--- src/rtl/load_store_unit_pkg.sv ---
// Shared load/store definitions: op and state encodings plus lane helpers.
// Imported by the LSU and by CPU-side logic that issues requests.
package load_store_unit_pkg;

    typedef enum logic [2:0] {
        OP_LB  = 3'd0,
        OP_LBU = 3'd1,
        OP_LH  = 3'd2,
        OP_LHU = 3'd3,
        OP_LW  = 3'd4,
        OP_SB  = 3'd5,
        OP_SH  = 3'd6,
        OP_SW  = 3'd7
    } op_e;

    typedef enum logic [1:0] {
        ST_IDLE   = 2'd0,
        ST_ACCESS = 2'd1,
        ST_RESP   = 2'd2
    } state_e;

    typedef enum logic [1:0] {
        SZ_B = 2'd0,
        SZ_H = 2'd1,
        SZ_W = 2'd2
    } size_e;

    // Width of the byte-lane index inside one bus word.
    function automatic int unsigned lane_sel_w(input int unsigned data_w);
        return $clog2(data_w / 8);
    endfunction

    function automatic size_e op_size(input op_e op);
        case (op)
            OP_LB, OP_LBU, OP_SB: return SZ_B;
            OP_LH, OP_LHU, OP_SH: return SZ_H;
            default:              return SZ_W;
        endcase
    endfunction

    function automatic logic op_is_store(input op_e op);
        return (op == OP_SB) || (op == OP_SH) || (op == OP_SW);
    endfunction

endpackage

--- src/rtl/load_store_unit_if.sv ---
// CPU-side request/response channel of the load/store unit.
interface load_store_unit_if #(
    parameter int unsigned DATA_W = 32,
    parameter int unsigned ADDR_W = 16,
    parameter int unsigned RD_W   = 3
);
    logic              req_valid;
    logic              req_ready;
    logic [2:0]        req_op;
    logic [ADDR_W-1:0] req_addr;
    logic [DATA_W-1:0] req_wdata;
    logic [RD_W-1:0]   req_rd;
    logic              resp_valid;
    logic [DATA_W-1:0] resp_data;
    logic [RD_W-1:0]   resp_rd;
    logic              resp_err;

    modport master (
        output req_valid, req_op, req_addr, req_wdata, req_rd,
        input  req_ready, resp_valid, resp_data, resp_rd, resp_err
    );

    modport slave (
        input  req_valid, req_op, req_addr, req_wdata, req_rd,
        output req_ready, resp_valid, resp_data, resp_rd, resp_err
    );
endinterface

--- src/rtl/lsu_lane_align.sv ---
// Combinational lane logic: byte enables, store replication, load extraction
// with sign/zero extension, and alignment check.
module lsu_lane_align
    import load_store_unit_pkg::*;
#(
    parameter int unsigned DATA_W = 32
) (
    input  op_e                             op,
    input  logic [lane_sel_w(DATA_W)-1:0]   lane,
    input  logic [DATA_W-1:0]               wdata,
    input  logic [DATA_W-1:0]               rdata,
    output logic [DATA_W/8-1:0]             be_c,
    output logic [DATA_W-1:0]               wdata_c,
    output logic [DATA_W-1:0]               rdata_c,
    output logic                            misalign_c
);
    localparam int unsigned NB     = DATA_W / 8;
    localparam int unsigned LANE_W = lane_sel_w(DATA_W);

    size_e             sz;
    logic [LANE_W-1:0] lane_h;
    logic [7:0]        byte_v;
    logic [15:0]       half_v;

    always_comb begin
        sz         = op_size(op);
        lane_h     = lane & ~LANE_W'(1);
        byte_v     = 8'(rdata >> {lane, 3'b000});
        half_v     = 16'(rdata >> {lane_h, 3'b000});
        be_c       = '1;
        wdata_c    = wdata;
        rdata_c    = rdata;
        misalign_c = 1'b0;
        case (sz)
            SZ_B: begin
                be_c    = NB'(1) << lane;
                wdata_c = {NB{wdata[7:0]}};
                rdata_c = (op == OP_LB) ? DATA_W'($signed(byte_v)) : DATA_W'(byte_v);
            end
            SZ_H: begin
                be_c       = NB'(3) << lane_h;
                wdata_c    = {(NB/2){wdata[15:0]}};
                rdata_c    = (op == OP_LH) ? DATA_W'($signed(half_v)) : DATA_W'(half_v);
                misalign_c = lane[0];
            end
            default: begin
                misalign_c = |lane;
            end
        endcase
    end

endmodule

--- src/rtl/load_store_unit.sv ---
// Single-outstanding load/store unit: accepts one CPU request, runs one
// memory access with timeout, and returns a one-cycle response.
module load_store_unit
    import load_store_unit_pkg::*;
#(
    parameter int unsigned DATA_W  = 32,
    parameter int unsigned ADDR_W  = 16,
    parameter int unsigned RD_W    = 3,
    parameter int unsigned TIMEOUT = 255
) (
    input  logic                                   clk,
    input  logic                                   rst,
    load_store_unit_if.slave                       cpu,
    output logic                                   mem_req,
    output logic                                   mem_we,
    output logic [ADDR_W-lane_sel_w(DATA_W)-1:0]   mem_addr,
    output logic [DATA_W/8-1:0]                    mem_be,
    output logic [DATA_W-1:0]                      mem_wdata,
    input  logic [DATA_W-1:0]                      mem_rdata,
    input  logic                                   mem_ack
);
    localparam int unsigned NB      = DATA_W / 8;
    localparam int unsigned LANE_W  = lane_sel_w(DATA_W);
    localparam int unsigned MADDR_W = ADDR_W - LANE_W;
    localparam int unsigned CNT_W   = $clog2(TIMEOUT + 1);

    state_e              state_q, state_d;
    op_e                 op_q, op_d, sel_op;
    logic [LANE_W-1:0]   lane_q, lane_d, sel_lane;
    logic [CNT_W-1:0]    cnt_q, cnt_d;
    logic                mem_req_d, mem_we_d;
    logic [MADDR_W-1:0]  mem_addr_d;
    logic [NB-1:0]       mem_be_d;
    logic [DATA_W-1:0]   mem_wdata_d;
    logic                req_ready_q, req_ready_d;
    logic                resp_valid_q, resp_valid_d;
    logic [DATA_W-1:0]   resp_data_q, resp_data_d;
    logic [RD_W-1:0]     resp_rd_q, resp_rd_d;
    logic                resp_err_q, resp_err_d;
    logic [NB-1:0]       be_c;
    logic [DATA_W-1:0]   wdata_c, rdata_c;
    logic                misalign_c;

    assign cpu.req_ready  = req_ready_q;
    assign cpu.resp_valid = resp_valid_q;
    assign cpu.resp_data  = resp_data_q;
    assign cpu.resp_rd    = resp_rd_q;
    assign cpu.resp_err   = resp_err_q;

    // Aligner sees the incoming request while idle, the latched one afterwards.
    always_comb begin
        sel_op   = (state_q == ST_IDLE) ? op_e'(cpu.req_op) : op_q;
        sel_lane = (state_q == ST_IDLE) ? cpu.req_addr[LANE_W-1:0] : lane_q;
    end

    lsu_lane_align #(.DATA_W(DATA_W)) u_align (
        .op         (sel_op),
        .lane       (sel_lane),
        .wdata      (cpu.req_wdata),
        .rdata      (mem_rdata),
        .be_c       (be_c),
        .wdata_c    (wdata_c),
        .rdata_c    (rdata_c),
        .misalign_c (misalign_c)
    );

    always_comb begin
        state_d     = state_q;
        op_d        = op_q;
        lane_d      = lane_q;
        cnt_d       = cnt_q;
        mem_req_d   = mem_req;
        mem_we_d    = mem_we;
        mem_addr_d  = mem_addr;
        mem_be_d    = mem_be;
        mem_wdata_d = mem_wdata;
        resp_data_d = resp_data_q;
        resp_rd_d   = resp_rd_q;
        resp_err_d  = resp_err_q;
        case (state_q)
            ST_IDLE: begin
                if (cpu.req_valid) begin
                    op_d      = sel_op;
                    lane_d    = sel_lane;
                    resp_rd_d = cpu.req_rd;
                    cnt_d     = CNT_W'(1);
                    if (misalign_c) begin
                        state_d     = ST_RESP;
                        resp_err_d  = 1'b1;
                        resp_data_d = '0;
                    end else begin
                        state_d     = ST_ACCESS;
                        mem_req_d   = 1'b1;
                        mem_we_d    = op_is_store(sel_op);
                        mem_addr_d  = cpu.req_addr[ADDR_W-1:LANE_W];
                        mem_be_d    = be_c;
                        mem_wdata_d = wdata_c;
                    end
                end
            end
            ST_ACCESS: begin
                // An ack in the final counted cycle still wins over the timeout.
                if (mem_ack) begin
                    state_d     = ST_RESP;
                    mem_req_d   = 1'b0;
                    resp_err_d  = 1'b0;
                    resp_data_d = op_is_store(op_q) ? '0 : rdata_c;
                end else if (cnt_q == CNT_W'(TIMEOUT)) begin
                    state_d     = ST_RESP;
                    mem_req_d   = 1'b0;
                    resp_err_d  = 1'b1;
                    resp_data_d = '0;
                end else begin
                    cnt_d = cnt_q + CNT_W'(1);
                end
            end
            ST_RESP: state_d = ST_IDLE;
            default: state_d = ST_IDLE;
        endcase
        resp_valid_d = (state_d == ST_RESP);
        req_ready_d  = (state_d == ST_IDLE);
    end

    always_ff @(posedge clk or posedge rst) begin
        if (rst) begin
            state_q      <= ST_IDLE;
            op_q         <= OP_LB;
            lane_q       <= '0;
            cnt_q        <= '0;
            mem_req      <= 1'b0;
            mem_we       <= 1'b0;
            mem_addr     <= '0;
            mem_be       <= '0;
            mem_wdata    <= '0;
            req_ready_q  <= 1'b1;
            resp_valid_q <= 1'b0;
            resp_data_q  <= '0;
            resp_rd_q    <= '0;
            resp_err_q   <= 1'b0;
        end else begin
            state_q      <= state_d;
            op_q         <= op_d;
            lane_q       <= lane_d;
            cnt_q        <= cnt_d;
            mem_req      <= mem_req_d;
            mem_we       <= mem_we_d;
            mem_addr     <= mem_addr_d;
            mem_be       <= mem_be_d;
            mem_wdata    <= mem_wdata_d;
            req_ready_q  <= req_ready_d;
            resp_valid_q <= resp_valid_d;
            resp_data_q  <= resp_data_d;
            resp_rd_q    <= resp_rd_d;
            resp_err_q   <= resp_err_d;
        end
    end

endmodule

--- src/flat_wrapper.sv ---
// flat-port wrapper written by rule: the top's interface ports become plain ports
module load_store_unit_flat import load_store_unit_pkg::*;
#(
    parameter int unsigned DATA_W  = 32,
    parameter int unsigned ADDR_W  = 16,
    parameter int unsigned RD_W    = 3,
    parameter int unsigned TIMEOUT = 255
)
  (clk, rst, mem_req, mem_we, mem_addr, mem_be, mem_wdata, mem_rdata, mem_ack, cpu_req_valid, cpu_req_op, cpu_req_addr, cpu_req_wdata, cpu_req_rd, cpu_req_ready, cpu_resp_valid, cpu_resp_data, cpu_resp_rd, cpu_resp_err);
  load_store_unit_if #(.DATA_W(DATA_W), .ADDR_W(ADDR_W), .RD_W(RD_W)) cpu_i ();
  input  logic clk;
  input  logic rst;
  output logic mem_req;
  output logic mem_we;
  output logic [ADDR_W-lane_sel_w(DATA_W)-1:0] mem_addr;
  output logic [DATA_W/8-1:0] mem_be;
  output logic [DATA_W-1:0] mem_wdata;
  input  logic [DATA_W-1:0] mem_rdata;
  input  logic mem_ack;
  input wire logic [$bits(cpu_i.req_valid)-1:0] cpu_req_valid;
  input wire logic [$bits(cpu_i.req_op)-1:0] cpu_req_op;
  input wire logic [$bits(cpu_i.req_addr)-1:0] cpu_req_addr;
  input wire logic [$bits(cpu_i.req_wdata)-1:0] cpu_req_wdata;
  input wire logic [$bits(cpu_i.req_rd)-1:0] cpu_req_rd;
  output wire logic [$bits(cpu_i.req_ready)-1:0] cpu_req_ready;
  output wire logic [$bits(cpu_i.resp_valid)-1:0] cpu_resp_valid;
  output wire logic [$bits(cpu_i.resp_data)-1:0] cpu_resp_data;
  output wire logic [$bits(cpu_i.resp_rd)-1:0] cpu_resp_rd;
  output wire logic [$bits(cpu_i.resp_err)-1:0] cpu_resp_err;
  assign cpu_i.req_valid = cpu_req_valid;
  assign cpu_i.req_op = cpu_req_op;
  assign cpu_i.req_addr = cpu_req_addr;
  assign cpu_i.req_wdata = cpu_req_wdata;
  assign cpu_i.req_rd = cpu_req_rd;
  assign cpu_req_ready = cpu_i.req_ready;
  assign cpu_resp_valid = cpu_i.resp_valid;
  assign cpu_resp_data = cpu_i.resp_data;
  assign cpu_resp_rd = cpu_i.resp_rd;
  assign cpu_resp_err = cpu_i.resp_err;
  load_store_unit #(.DATA_W(DATA_W), .ADDR_W(ADDR_W), .RD_W(RD_W), .TIMEOUT(TIMEOUT)) u_core (.clk(clk), .rst(rst), .cpu(cpu_i), .mem_req(mem_req), .mem_we(mem_we), .mem_addr(mem_addr), .mem_be(mem_be), .mem_wdata(mem_wdata), .mem_rdata(mem_rdata), .mem_ack(mem_ack));
endmodule
--- config.mk ---
export PLATFORM = asap7
export DESIGN_NAME = load_store_unit_flat
export DESIGN_NICKNAME = d
export VERILOG_FILES = /design/src/rtl/load_store_unit_pkg.sv /design/src/rtl/load_store_unit_if.sv /design/src/rtl/lsu_lane_align.sv /design/src/rtl/load_store_unit.sv /design/src/flat_wrapper.sv
export SDC_FILE = /design/constraint.sdc
export NUM_CORES = 1
export LEC_CHECK = 0
export BUFFER_PORTS_ARGS = -buffer_cell BUFx2_ASAP7_75t_R
export CAP_MARGIN = 30
export CELL_PAD_IN_SITES_DETAIL_PLACEMENT = 1
export CELL_PAD_IN_SITES_GLOBAL_PLACEMENT = 2
export CORE_AREA = 1 1 16.3 19.5
export CORNER = TC
export DETAILED_ROUTE_END_ITERATION = 7
export DIE_AREA = 0 0 17.3 20.5
export PLACE_DENSITY = 0.87
export SLEW_MARGIN = 25
export SYNTH_ARGS = -nofsm -noshare
export SYNTH_HDL_FRONTEND = slang
export SYNTH_SLANG_ARGS = --single-unit
export TNS_END_PERCENT = 50
--- constraint.sdc ---
# times in ps, capacitances in fF
create_clock -name clk -period 430 [get_ports clk]
set_input_delay 43 -clock clk [delete_from_list [all_inputs] [get_ports clk]]
set_output_delay 43 -clock clk [all_outputs]
set_load 1 [all_outputs]
After elaboration in Yosys (flattened, before gate mapping)
Index checks and enable logic that the tools add are counted.
{"block": "totals", "elab_cells": 90, "ff_bits": 105, "output_inout_bits": 90, "input_bits": 90}
{"block": "classes", "addsub": 1, "n_bitwise": 1, "muxes": 34, "n_reduce_logical": 17, "eq_ne": 19, "shifts": 4}
{"operator": "$mux W32", "count": 7}
{"operator": "$pmux W32 S2", "count": 3}
{"operator": "$shr A32 B5 Y16", "count": 1}
{"operator": "$shr A32 B5 Y8", "count": 1}
{"operator": "$mux W8", "count": 3}
{"operator": "$eq A3 B3 Y1 const B", "count": 6}
{"operator": "$pmux W8 S2", "count": 1}
{"operator": "$reduce_and A4 Y1", "count": 3}
{"operator": "$mux W2", "count": 5}
{"operator": "$add A8 B1 Y8 const B", "count": 1}
{"operator": "$eq A8 B8 Y1 const B", "count": 1}
{"operator": "$mux W1", "count": 8}
{"operator": "$ne A2 B2 Y1 const B", "count": 4}
{"operator": "$pmux W2 S2", "count": 2}
{"operator": "$pmux W4 S2", "count": 1}
{"operator": "$eq A3 B2 Y1 const B", "count": 2}
{"operator": "$logic_not A2 Y1", "count": 3}
{"operator": "$pmux W1 S2", "count": 3}
{"operator": "$reduce_or A3 Y1", "count": 2}
{"operator": "$eq A2 B1 Y1 const B", "count": 2}
{"operator": "$logic_or A1 B1 Y1", "count": 4}
{"operator": "$shl A1 B2 Y4 const A", "count": 1}
{"operator": "$shl A2 B2 Y4 const A", "count": 1}
{"operator": "$eq A3 B1 Y1 const B", "count": 1}
{"operator": "other kinds (10)", "count": 10}

Logic depth before layout (Yosys ltp)
Gate-level depths: netlist of run 1.
{"block": "logic_depth", "depth_word": 11, "ltp_mapped": 9, "mapped_depth_nobuf": 7}

By module
From an unflattened synthesis of run 1, not the netlist that was laid out.
{"block": "hier_totals", "hier_cells": 618, "area_unflattened_um2": 85.555}
{"module": "load_store_unit", "seq_area_each_um2": 39.424, "cells_each": 454, "instances": 1, "area_per_inst_um2": 68.176}
{"module": "lsu_lane_align", "seq_area_each_um2": 0.000, "cells_each": 164, "instances": 1, "area_per_inst_um2": 17.379}

Worst setup path before layout of run 1
No wires, ideal clock.
{"block": "synth_timing", "kind": "register -> register", "from": "register, netlist name u_core.cpu.resp_valid", "to": "register u_core.resp_data_q[10] (netlist: u_core.cpu.resp_data[10])", "setup_slack_ps": 92.7, "setup_time_ps": 26.9, "period_less_slack_ps": 337.3, "n_path_buf": 2, "t_required_ps": 403.1, "stages_incl_launch_ff": 9, "t_arrival_ps": 310.4, "path_cell_list": "DFFASRHQNx1 -> BUFx6f -> AOI21x1 -> NOR2x2 -> BUFx6f -> AOI211x1 -> OR5x2 -> OA211x2 -> OAI22x1"}
{"item": "end signal: assignment", "line_no": "load_store_unit.sv:152", "text": "resp_data_q <= resp_data_d;"}
{"item": "end: declaration", "line_no": "load_store_unit.sv:37", "text": "logic [DATA_W-1:0] resp_data_q, resp_data_d;"}

==> impl_metrics.ini, run 1 <==
[route]
drt_wl_total_mm = 2.35
wl_per_cell_um = 2.24
first_iter_violations = 159
drt-vias-per-instance = 6.44
drtPass1Iterations = 4
drtAntennaViolNets = 0
drc_errors_left = 0
vias = 6740

[run_status]
outcome = finished, final reports clean

[layout]
layout.cell_area.non_filler_um2 = 108
layout_common_cells = 198 x BUFx2_ASAP7_75t_R, 114 x INVx1_ASAP7_75t_R, 104 x DFFASRHQNx1_ASAP7_75t_R, 104 x TIEHIx1_ASAP7_75t_R, 54 x AO21x1_ASAP7_75t_R
antenna_cells = 0
most_common_library_cell_in_the_layout_ignoring_fill_and_taps = BUFx2_ASAP7_75t_R
multi_input_area_um2 = 37.3
layout-drive-gt1-share = 0.444
final.fill_count = 1745
final_core_util = 0.386
flow.area_growth_from_synthesis_pct = 27.1
design.final.nets = 995
final-seq-area_um2 = 39.4

[synthesis]
main_combinational_cell_family_by_area_after_synthesis = compound AO/OA/AOI/OAI gates
ys_seq_area_frac = 0.464
synthesized_area_fraction_occupied_by_ao_oa_aoi_and_oai_cells = 0.273
synth.avg_cell_area_um2 = 0.139
post_synth_fa_ha_maj_area_fraction = 0
synth_flop_cell = DFFASRHQNx1_ASAP7_75t_R
synth_simple_gate_area_share = 0.156
gate_count_of_the_mapped_netlist = 611
mapped_cell_area_um2 = 85.0
synth_warnings = 1
postSynthRegisterBits = 104
yosys.area_share.xor_xnor = 0.00944
synth-async-reset-ratio = 1.00
synth_cell_types = 34

[worst_setup_path]
required_arrival_time_at_the_worst_endpoint_ps = 482
worst_setup_path_end_kind = flop
crit_path_max_incr_delay_ps = 96
worstSetupStartpointType = flop
classification_of_the_worst_setup_path = reg2reg
worstPathMaxFanout = 19
crit_arrival_ps = 468
slowest_stage_cell_cp = DFFASRHQNx1_ASAP7_75t_R
cp_cell_sequence = NAND2x1 > OA21x2 > AO21x1 > AND3x1 > OR3x1 > BUFx3 > AO22x2

[cts]
cts.reportedPaths.clkPinSlew_ps = 32
cts_buffers = 9
cts_resized = 0
cts.htree.levels = 3
cts.sinks = 104
clock_tree_from_tritoncts = done
clockBufferDepth = 2
cts_root_buf = BUFx4_ASAP7_75t_R
clk-insertion-delay-late_ps = 71

[power]
static-leakage-power_nw = 75.2
pwr_density_cell_mw_per_mm2 = 16300
ir_worst_vdd_mv = 3.48

[timing]
max-slew-margin-rel = 0.333
report.final.hold_viol_count = 0
achievable-frequency_mhz = 2410
clock-skew-final_ps = 6.77
final-max-slew-violation-count = 0
tightestPinTransition_ps = 214
final.period_utilization = 0.967
rsz0062_at_grt = yes
timing.final.setup_violations = 0
period_needed_ps = 416

[placed_design]
port_buffers = 179
dpl-instance-area_um2 = 105
gp_congestion = 0.550
dp.final_hpwl_mm = 1.78

[die]
num_io_pins = 180
fp.dieArea_um2 = 355
die_width_um = 17.3
coreArea_um2 = 280
die_h_um = 20.5
rows = 68
initial_core_util = 0.304

[global_routing]
pin_count_of_the_biggest_net_entering_global_routing = 60
grt_util_all_layers = 0.0790
grt_pass1_vias = 6292
globalRouteOverflowTotal = 0
global_route_wire_length_before_repair_mm = 3.52

[job]
maxCapViolations = 0

[min_path]
timing.hold.worst.class = in2reg
[worst max-delay path, delay by kind of cell (launching register included)]
kind | cells | cell delay (ps)
simple gates | 3 | 139
buf+inv | 1 | 48
compound gates | 3 | 107
flops | 1 | 96
[registers in the layout, summed over array words and instances (netlist names), 2 cells and up]
| signal | flops |
|---|---|
| u_core.cnt_q | 8 |
| u_core.mem_addr | 14 |
| u_core.op_q | 3 |
| u_core.lane_q | 2 |
| u_core.cpu.resp_data | 32 |
| u_core.cpu.resp_rd | 3 |
| u_core.mem_wdata | 32 |
| u_core.mem_be | 4 |
[cells in the mapped netlist, drive strengths merged, types with 3 or more instances]
library cell    n  share of area
AND2           39          0.040
AND3           10          0.010
AO21           54          0.056
AO22           31          0.051
AO222           7          0.014
AOI21          18          0.025
AOI22           3         0.0051
BUF            34          0.037
DFFASRHQN     104           0.46
INV           116          0.060
NAND2          39          0.040
NOR2            8         0.0089
OA21           53          0.064
OA211          19          0.026
OAI21           7         0.0096
OAI22           8          0.014
OR2            27          0.028
OR3            12          0.012
OR4             5         0.0060
XNOR2           5         0.0094
[logic make-up after synthesis]
logic type | Yosys count
AOI/OAI and AO/OA | 205
buffers and inverters | 150
and+or+nand+nor | 146
DFF | 104
xor gates and xnor gates | 5
other | 1
[metal layers]
metal / up-vias / wire, um / GRT usage
M5: 0 / 124 / 0.0297
M1: 2506 / - / -
M6: 0 / 0 / 0
M2: 3778 / 911 / 0.174
M3: 345 / 1130 / 0.158
M7: - / 0 / 0
M4: 111 / 181 / 0.0248
[repair_timing]
| action | in CTS | in global routing |
|---|---|---|
| hold endpoints to repair | 5 | 12 |
| setup endpoints to repair | 0 | 50 |
| setup buffers | 0 | 2 |
| hold buffers | 6 | 12 |
[per-stage QoR]
| step | cells | hold WS, ps | TNS (ps) | power (mW) | worst slack, ps |
|---|---|---|---|---|---|
| floorplan | 714 | 39.6 | 0 | 1.40 | 92.7 |
| global placement | 1010 | 57.7 | 0 | 1.61 | 14.6 |
| detailed placement | 1010 | 57.3 | 0 | 1.62 | 9.77 |
| CTS | 1032 | 1.15 | 0 | 1.77 | 4.82 |
| global route | 1046 | 0.462 | -0.777 | 1.84 | -0.461 |
| finish | 1046 | 6.25 | 0 | 1.76 | 14.2 |
[where the power goes]
group          internal [mW]  switching, mW
logic                  0.537          0.552
registers              0.451         0.0694
clock network         0.0479          0.104
total                   1.04          0.725
[worst paths after layout]
check                                      endpoint  cells after the start  slack [ps]                   from
setup / recovery           u_core.cpu.resp_data[26]                      7          14  u_core.cpu.resp_valid
hold / removal                   u_core.mem_addr[4]                      3           6        cpu_req_addr[6]
setup reg to reg           u_core.cpu.resp_data[26]                      7          14  u_core.cpu.resp_valid
hold reg to reg                u_core.mem_wdata[14]                      1          57   u_core.mem_wdata[14]
max in group asynchronous      u_core.mem_wdata[22]                      4         281                    rst
min in group asynchronous     u_core.cpu.resp_rd[1]                      3          18                    rst
[final cells by class]
cell class              count  area share
flip-flops and latches    104       0.365
multi-input cells         356       0.345
repair buffers            214       0.149
inverters                 116      0.0475
tie cells                 104      0.0421
well taps                 136      0.0367
clock buffers              10     0.00918
clock inverters             6     0.00499
Note: power is estimated with default switching activity, not from simulation.
==> inputs of run 2 (changes only) <==
Settings changed: CORE_AREA 1 1 16.3 19.5 to 1 1 15.4 18.4, DIE_AREA 0 0 17.3 20.5 to 0 0 16.4 19.4, PLACE_DENSITY 0.87 to 0.92.
Clock period 430 ps to 420 ps, I/O delays scaled along.
==> run 2 against run 1 <==
Compared with the run above: total power is 3.4% higher; utilization up 5.1 points; first-iteration DRC count grew 4.4%; die area shrank 10%; via count increased by 0.83%; maximum frequency increased by 5.2%; clock-buffer cell count unchanged; routed wire length decreased by 1.4%; register-to-register slack improved by 10 ps; sequential share of layout area shrank 0.14 points; critical endpoint unchanged; largest cell class unchanged.
==> impl_metrics.ini, run 2 (synthesized netlist as in run 1, its figures left out) <==
[global_routing]
global_route_wire_length_before_repair_mm = 3.46
grt_util_all_layers = 0.0867
globalRouteOverflowTotal = 0
pin_count_of_the_biggest_net_entering_global_routing = 76
grt_pass1_vias = 6367

[timing]
rsz0062_at_grt = no
report.final.hold_viol_count = 0
timing.final.setup_violations = 0
setup-tns-final_ps = 0
period_needed_ps = 395
achievable-frequency_mhz = 2530
timing.final.ws_setup_ps = 24.7
max-slew-margin-rel = 0.473
clock-skew-final_ps = 6.08
final.period_utilization = 0.941
final-max-slew-violation-count = 0
tightestPinTransition_ps = 169

[power]
static-leakage-power_nw = 75.8
pwr_density_cell_mw_per_mm2 = 16800
power.combinational.fraction = 0.616
net-switching-power_mw = 0.751
cellInternalPower_mw = 1.07
power_frac_clock = 0.092
seq_power_share = 0.292
ir_worst_vdd_mv = 3.62
switching_share = 0.412

[min_path]
timing.hold.worst.class = in2reg
min_delay_path_depth = 3
hold_end = u_core.cpu.resp_data[20]
hp-start = mem_rdata[20]

[route]
drtPass1Iterations = 4
wl_per_cell_um = 2.21
drc_errors_left = 0
drt_wl_total_mm = 2.31
drtAntennaViolNets = 0
drt-vias-per-instance = 6.50
vias = 6796
first_iter_violations = 166

[die]
initial_core_util = 0.342
rows = 64
coreArea_um2 = 248
die_h_um = 19.4
fp.dieArea_um2 = 318
die_width_um = 16.4
num_io_pins = 180

[cts]
cts_buffers = 9
cts.sinks = 104
cts_root_buf = BUFx4_ASAP7_75t_R
clock_tree_from_tritoncts = done
hold_buffers = 8
cts.htree.levels = 3
cts.reportedPaths.clkPinSlew_ps = 32
clk-insertion-delay-late_ps = 70
cts_resized = 0
clockBufferDepth = 2
postCtsSetupBuffers = 0

[layout]
layout.cell_area.non_filler_um2 = 108
flow.area_growth_from_synthesis_pct = 27.6
design.final.nets = 1002
most_common_library_cell_in_the_layout_ignoring_fill_and_taps = BUFx2_ASAP7_75t_R
final_cells = 1045
layout_common_cells = 204 x BUFx2_ASAP7_75t_R, 114 x INVx1_ASAP7_75t_R, 104 x DFFASRHQNx1_ASAP7_75t_R, 104 x TIEHIx1_ASAP7_75t_R, 54 x AO21x1_ASAP7_75t_R
layout-drive-gt1-share = 0.448
antenna_cells = 0

[placed_design]
dpl.cell_count = 1004
port_buffers = 179
dpl-instance-area_um2 = 105
place_ws_ps = 36.5
dp.final_hpwl_mm = 1.73
gp_congestion = 0.559

[worst_setup_path]
cp_cell_sequence = NAND2x1 > OA21x2 > AO21x1 > AND3x1 > OR3x1 > BUFx3 > AO22x2
reg_to_reg_endpoint = u_core.cpu.resp_data[26]
path_buf_inv = 1
worstSetupStartpointType = flop
crit_path_max_incr_delay_ps = 87
required_arrival_time_at_the_worst_endpoint_ps = 472
r2r_start = u_core.cpu.resp_valid
worst_setup_path_end_kind = flop
classification_of_the_worst_setup_path = reg2reg
crit_family = simple AND/OR/NAND/NOR gates
worstPathMaxFanout = 23
crit_arrival_ps = 447
ff2ff_path_depth = 7
reg2reg_setup_slack_ps = 25
slowest_stage_cell_cp = DFFASRHQNx1_ASAP7_75t_R

[job]
maxCapViolations = 0

[run_status]
outcome = finished, final reports clean
-- run 2: cell types whose count changed in the layout (fill, tap and decap cells not counted), sizes merged --
cell  before  now
BUF      224  231
-- run 2: cell type report --
cell class	instances	area [um2]
repair buffers	221	16.6
clock inverters	6	0.612
multi-input cells	356	37.3
flip-flops and latches	104	39.4
clock buffers	10	1.12
tie cells	104	4.55
fillers	1692	140
inverters	116	5.13
well taps	128	3.73
-- run 2: power groups by stage --
stage	Combinational (mW)	Clock (mW)	Sequential, mW
finish	1.12	0.167	0.532
global route	1.18	0.179	0.540
CTS	1.13	0.170	0.533
detailed placement	1.12	0	0.542
global placement	1.11	0	0.542
floorplan	0.901	0	0.532
-- run 2: worst reg2reg max path, delay by kind of cell (launching register included) --
kind	cells	stage delay (ps)
simple gates	3	122
compound gates	3	120
flops	1	87
buf+inv	1	47
-- run 2: how the worst max path moves through the flow --
stage,start,end,cells after the start
after floorplan,u_core.cpu.resp_valid,u_core.cpu.resp_data[10],8
after global placement,u_core.cpu.resp_valid,u_core.cpu.resp_data[7],7
after detailed placement,u_core.cpu.resp_valid,u_core.cpu.resp_data[28],7
after CTS,u_core.cpu.resp_valid,u_core.cpu.resp_data[7],7
after global routing,u_core.cpu.resp_valid,u_core.cpu.resp_data[30],7
final,u_core.cpu.resp_valid,u_core.cpu.resp_data[26],7
-- run 2: per-layer routing --
| metal | track usage | up-vias | wire length [um] |
|---|---|---|---|
| M2 | 0.195 | 3780 | 872 |
| M3 | 0.168 | 389 | 1100 |
| M1 | - | 2520 | - |
| M5 | 0.0382 | 0 | 128 |
| M6 | 0 | 0 | 0 |
| M4 | 0.0254 | 107 | 215 |
| M7 | 0 | - | 0 |
-- run 2: through the flow --
| stage | total power [mW] | utilization | hold WS (ps) |
|---|---|---|---|
| detailed placement | 1.66 | 0.423 | 57.3 |
| global placement | 1.65 | 0.423 | 57.0 |
| CTS | 1.83 | 0.432 | 0.169 |
| floorplan | 1.43 | - | 38.6 |
| finish | 1.82 | 0.437 | 7.21 |
| global route | 1.90 | 0.437 | 1.80 |
==> inputs of run 3 (changes only) <==
Clock period 420 ps to 390 ps, I/O delays scaled along.
==> run 3 against run 2 <==
Compared with the run above: clock skew shrank 1.6 ps; cell count shrank 0.19%; via count grew 0.78%; sequential share of layout area is essentially flat; sequential cell count is the same; critical endpoint is now u_core.cpu.resp_data[30]; largest cell class unchanged.
==> impl_metrics.ini, run 3 (synthesized netlist as in run 1, its figures left out) <==
[die]
coreArea_um2 = 248
initial_core_util = 0.342
fp.dieArea_um2 = 318
rows = 64
die_h_um = 19.4
die_width_um = 16.4
num_io_pins = 180

[worst_setup_path]
required_arrival_time_at_the_worst_endpoint_ps = 442
crit_family = simple AND/OR/NAND/NOR gates
worstSetupStartpointType = flop
worst_setup_path_end_kind = flop
classification_of_the_worst_setup_path = reg2reg
crit_arrival_ps = 431
path_buf_inv = 2
worstPathMaxFanout = 21
slowest_stage_cell_cp = DFFASRHQNx1_ASAP7_75t_R
crit_path_max_incr_delay_ps = 75
cp_cell_sequence = BUFx3 > AND2x2 > NAND2x1 > AO21x1 > AND3x1 > OR3x1 > BUFx6f > AO22x1

[layout]
final_cells = 1043
layout-drive-gt1-share = 0.447
final_core_util = 0.436
final.fill_count = 1700
design.final.nets = 1003
layout_common_cells = 202 x BUFx2_ASAP7_75t_R, 114 x INVx1_ASAP7_75t_R, 104 x DFFASRHQNx1_ASAP7_75t_R, 104 x TIEHIx1_ASAP7_75t_R, 54 x AO21x1_ASAP7_75t_R
flow.area_growth_from_synthesis_pct = 27.4
antenna_cells = 0
layout.cell_area.non_filler_um2 = 108
most_common_library_cell_in_the_layout_ignoring_fill_and_taps = BUFx2_ASAP7_75t_R

[min_path]
timing.hold.worst.class = in2reg

[timing]
timing.final.setup_violations = 0
hold_slack_ps = 6.05
setup-tns-final_ps = 0
final.period_utilization = 0.972
report.final.hold_viol_count = 0
timing.final.ws_setup_ps = 10.9
tightestPinTransition_ps = 189
achievable-frequency_mhz = 2640
period_needed_ps = 379
max-slew-margin-rel = 0.408
final-max-slew-violation-count = 0
rsz0062_at_grt = no
clock-skew-final_ps = 4.46

[cts]
clockBufferDepth = 2
cts.htree.levels = 3
clock_tree_from_tritoncts = done
cts_buffers = 9
cts.sinks = 104
clk-insertion-delay-late_ps = 67
cts.reportedPaths.clkPinSlew_ps = 30
cts_root_buf = BUFx4_ASAP7_75t_R

[placed_design]
place_ws_ps = 9.65
dpl.cell_count = 1006
dp.final_hpwl_mm = 1.77
dpl-instance-area_um2 = 105
gp_congestion = 0.559
port_buffers = 179

[global_routing]
grt_util_all_layers = 0.0881
global_route_wire_length_before_repair_mm = 3.51
pin_count_of_the_biggest_net_entering_global_routing = 55
globalRouteOverflowTotal = 0
grt_pass1_vias = 6415

[route]
vias = 6849
wl_per_cell_um = 2.26
drtPass1Iterations = 4
drt_wl_total_mm = 2.35
drtAntennaViolNets = 0
drt-vias-per-instance = 6.57
first_iter_violations = 176
drc_errors_left = 0

[power]
fin_total_pwr_mw = 1.96
static-leakage-power_nw = 75.7
ir_worst_vdd_mv = 3.95
pwr_density_cell_mw_per_mm2 = 18100

[run_status]
outcome = finished, final reports clean

[job]
maxCapViolations = 0
[run 3: layer usage]
metal  global-route usage  wire (um)
M2                  0.200        896
M3                  0.173       1120
M4                 0.0201        209
M5                 0.0399        129
M6                      0          0
M7                      0          0
[run 3: worst paths after layout]
path	start	endpoint	slack, ps	cells past startpoint
worst max register to register	u_core.cpu.resp_valid	u_core.cpu.resp_data[30]	11	8
worst min register to register	u_core.mem_be[1]	u_core.mem_be[1]	55	1
worst max-delay path	u_core.cpu.resp_valid	u_core.cpu.resp_data[30]	11	8
worst min-delay path	mem_rdata[22]	u_core.cpu.resp_data[22]	6	3
min in group asynchronous	rst	u_core.mem_wdata[31]	17	3
max in group asynchronous	rst	u_core.cpu.resp_data[3]	251	4
[run 3: worst reg2reg max path: stages (launching register included)]
cell and delay, ps:
DFFASRHQNx1_ASAP7_75t_R 75, BUFx3_ASAP7_75t_R 37, AND2x2_ASAP7_75t_R 35, NAND2x1_ASAP7_75t_R 21, AO21x1_ASAP7_75t_R 38, AND3x1_ASAP7_75t_R 32
OR3x1_ASAP7_75t_R 45, BUFx6f_ASAP7_75t_R 40, AO22x1_ASAP7_75t_R 40
[run 3: layout make-up]
| type | count | area, um2 | area share |
|---|---|---|---|
| Timing Repair Buffer | 222 | 16.8 | 0.155 |
| Clock buffer | 10 | 1.12 | 0.0104 |
| Tap cell | 128 | 3.73 | 0.0345 |
| Clock inverter | 3 | 0.233 | 0.00215 |
| Tie cell | 104 | 4.55 | 0.0420 |
| Inverter | 116 | 5.13 | 0.0474 |
| Sequential cell | 104 | 39.4 | 0.364 |
| Multi-Input combinational cell | 356 | 37.3 | 0.344 |
[run 3: repair_timing]
| action | 4_1_cts | 5_1_grt |
|---|---|---|
| setup endpoints to repair | 0 | 7 |
| hold buffers | 6 | 17 |
| hold endpoints to repair | 5 | 18 |
| resized for setup | 0 | 0 |
| setup buffers | 0 | 1 |
[run 3: power breakdown]
group	internal [mW]	total (mW)	switching, mW	leakage [nW]
logic	0.602	1.23	0.623	56.4
clock network	0.0561	0.162	0.106	1.64
registers	0.498	0.573	0.0750	17.7
total	1.16	1.96	0.804	75.7
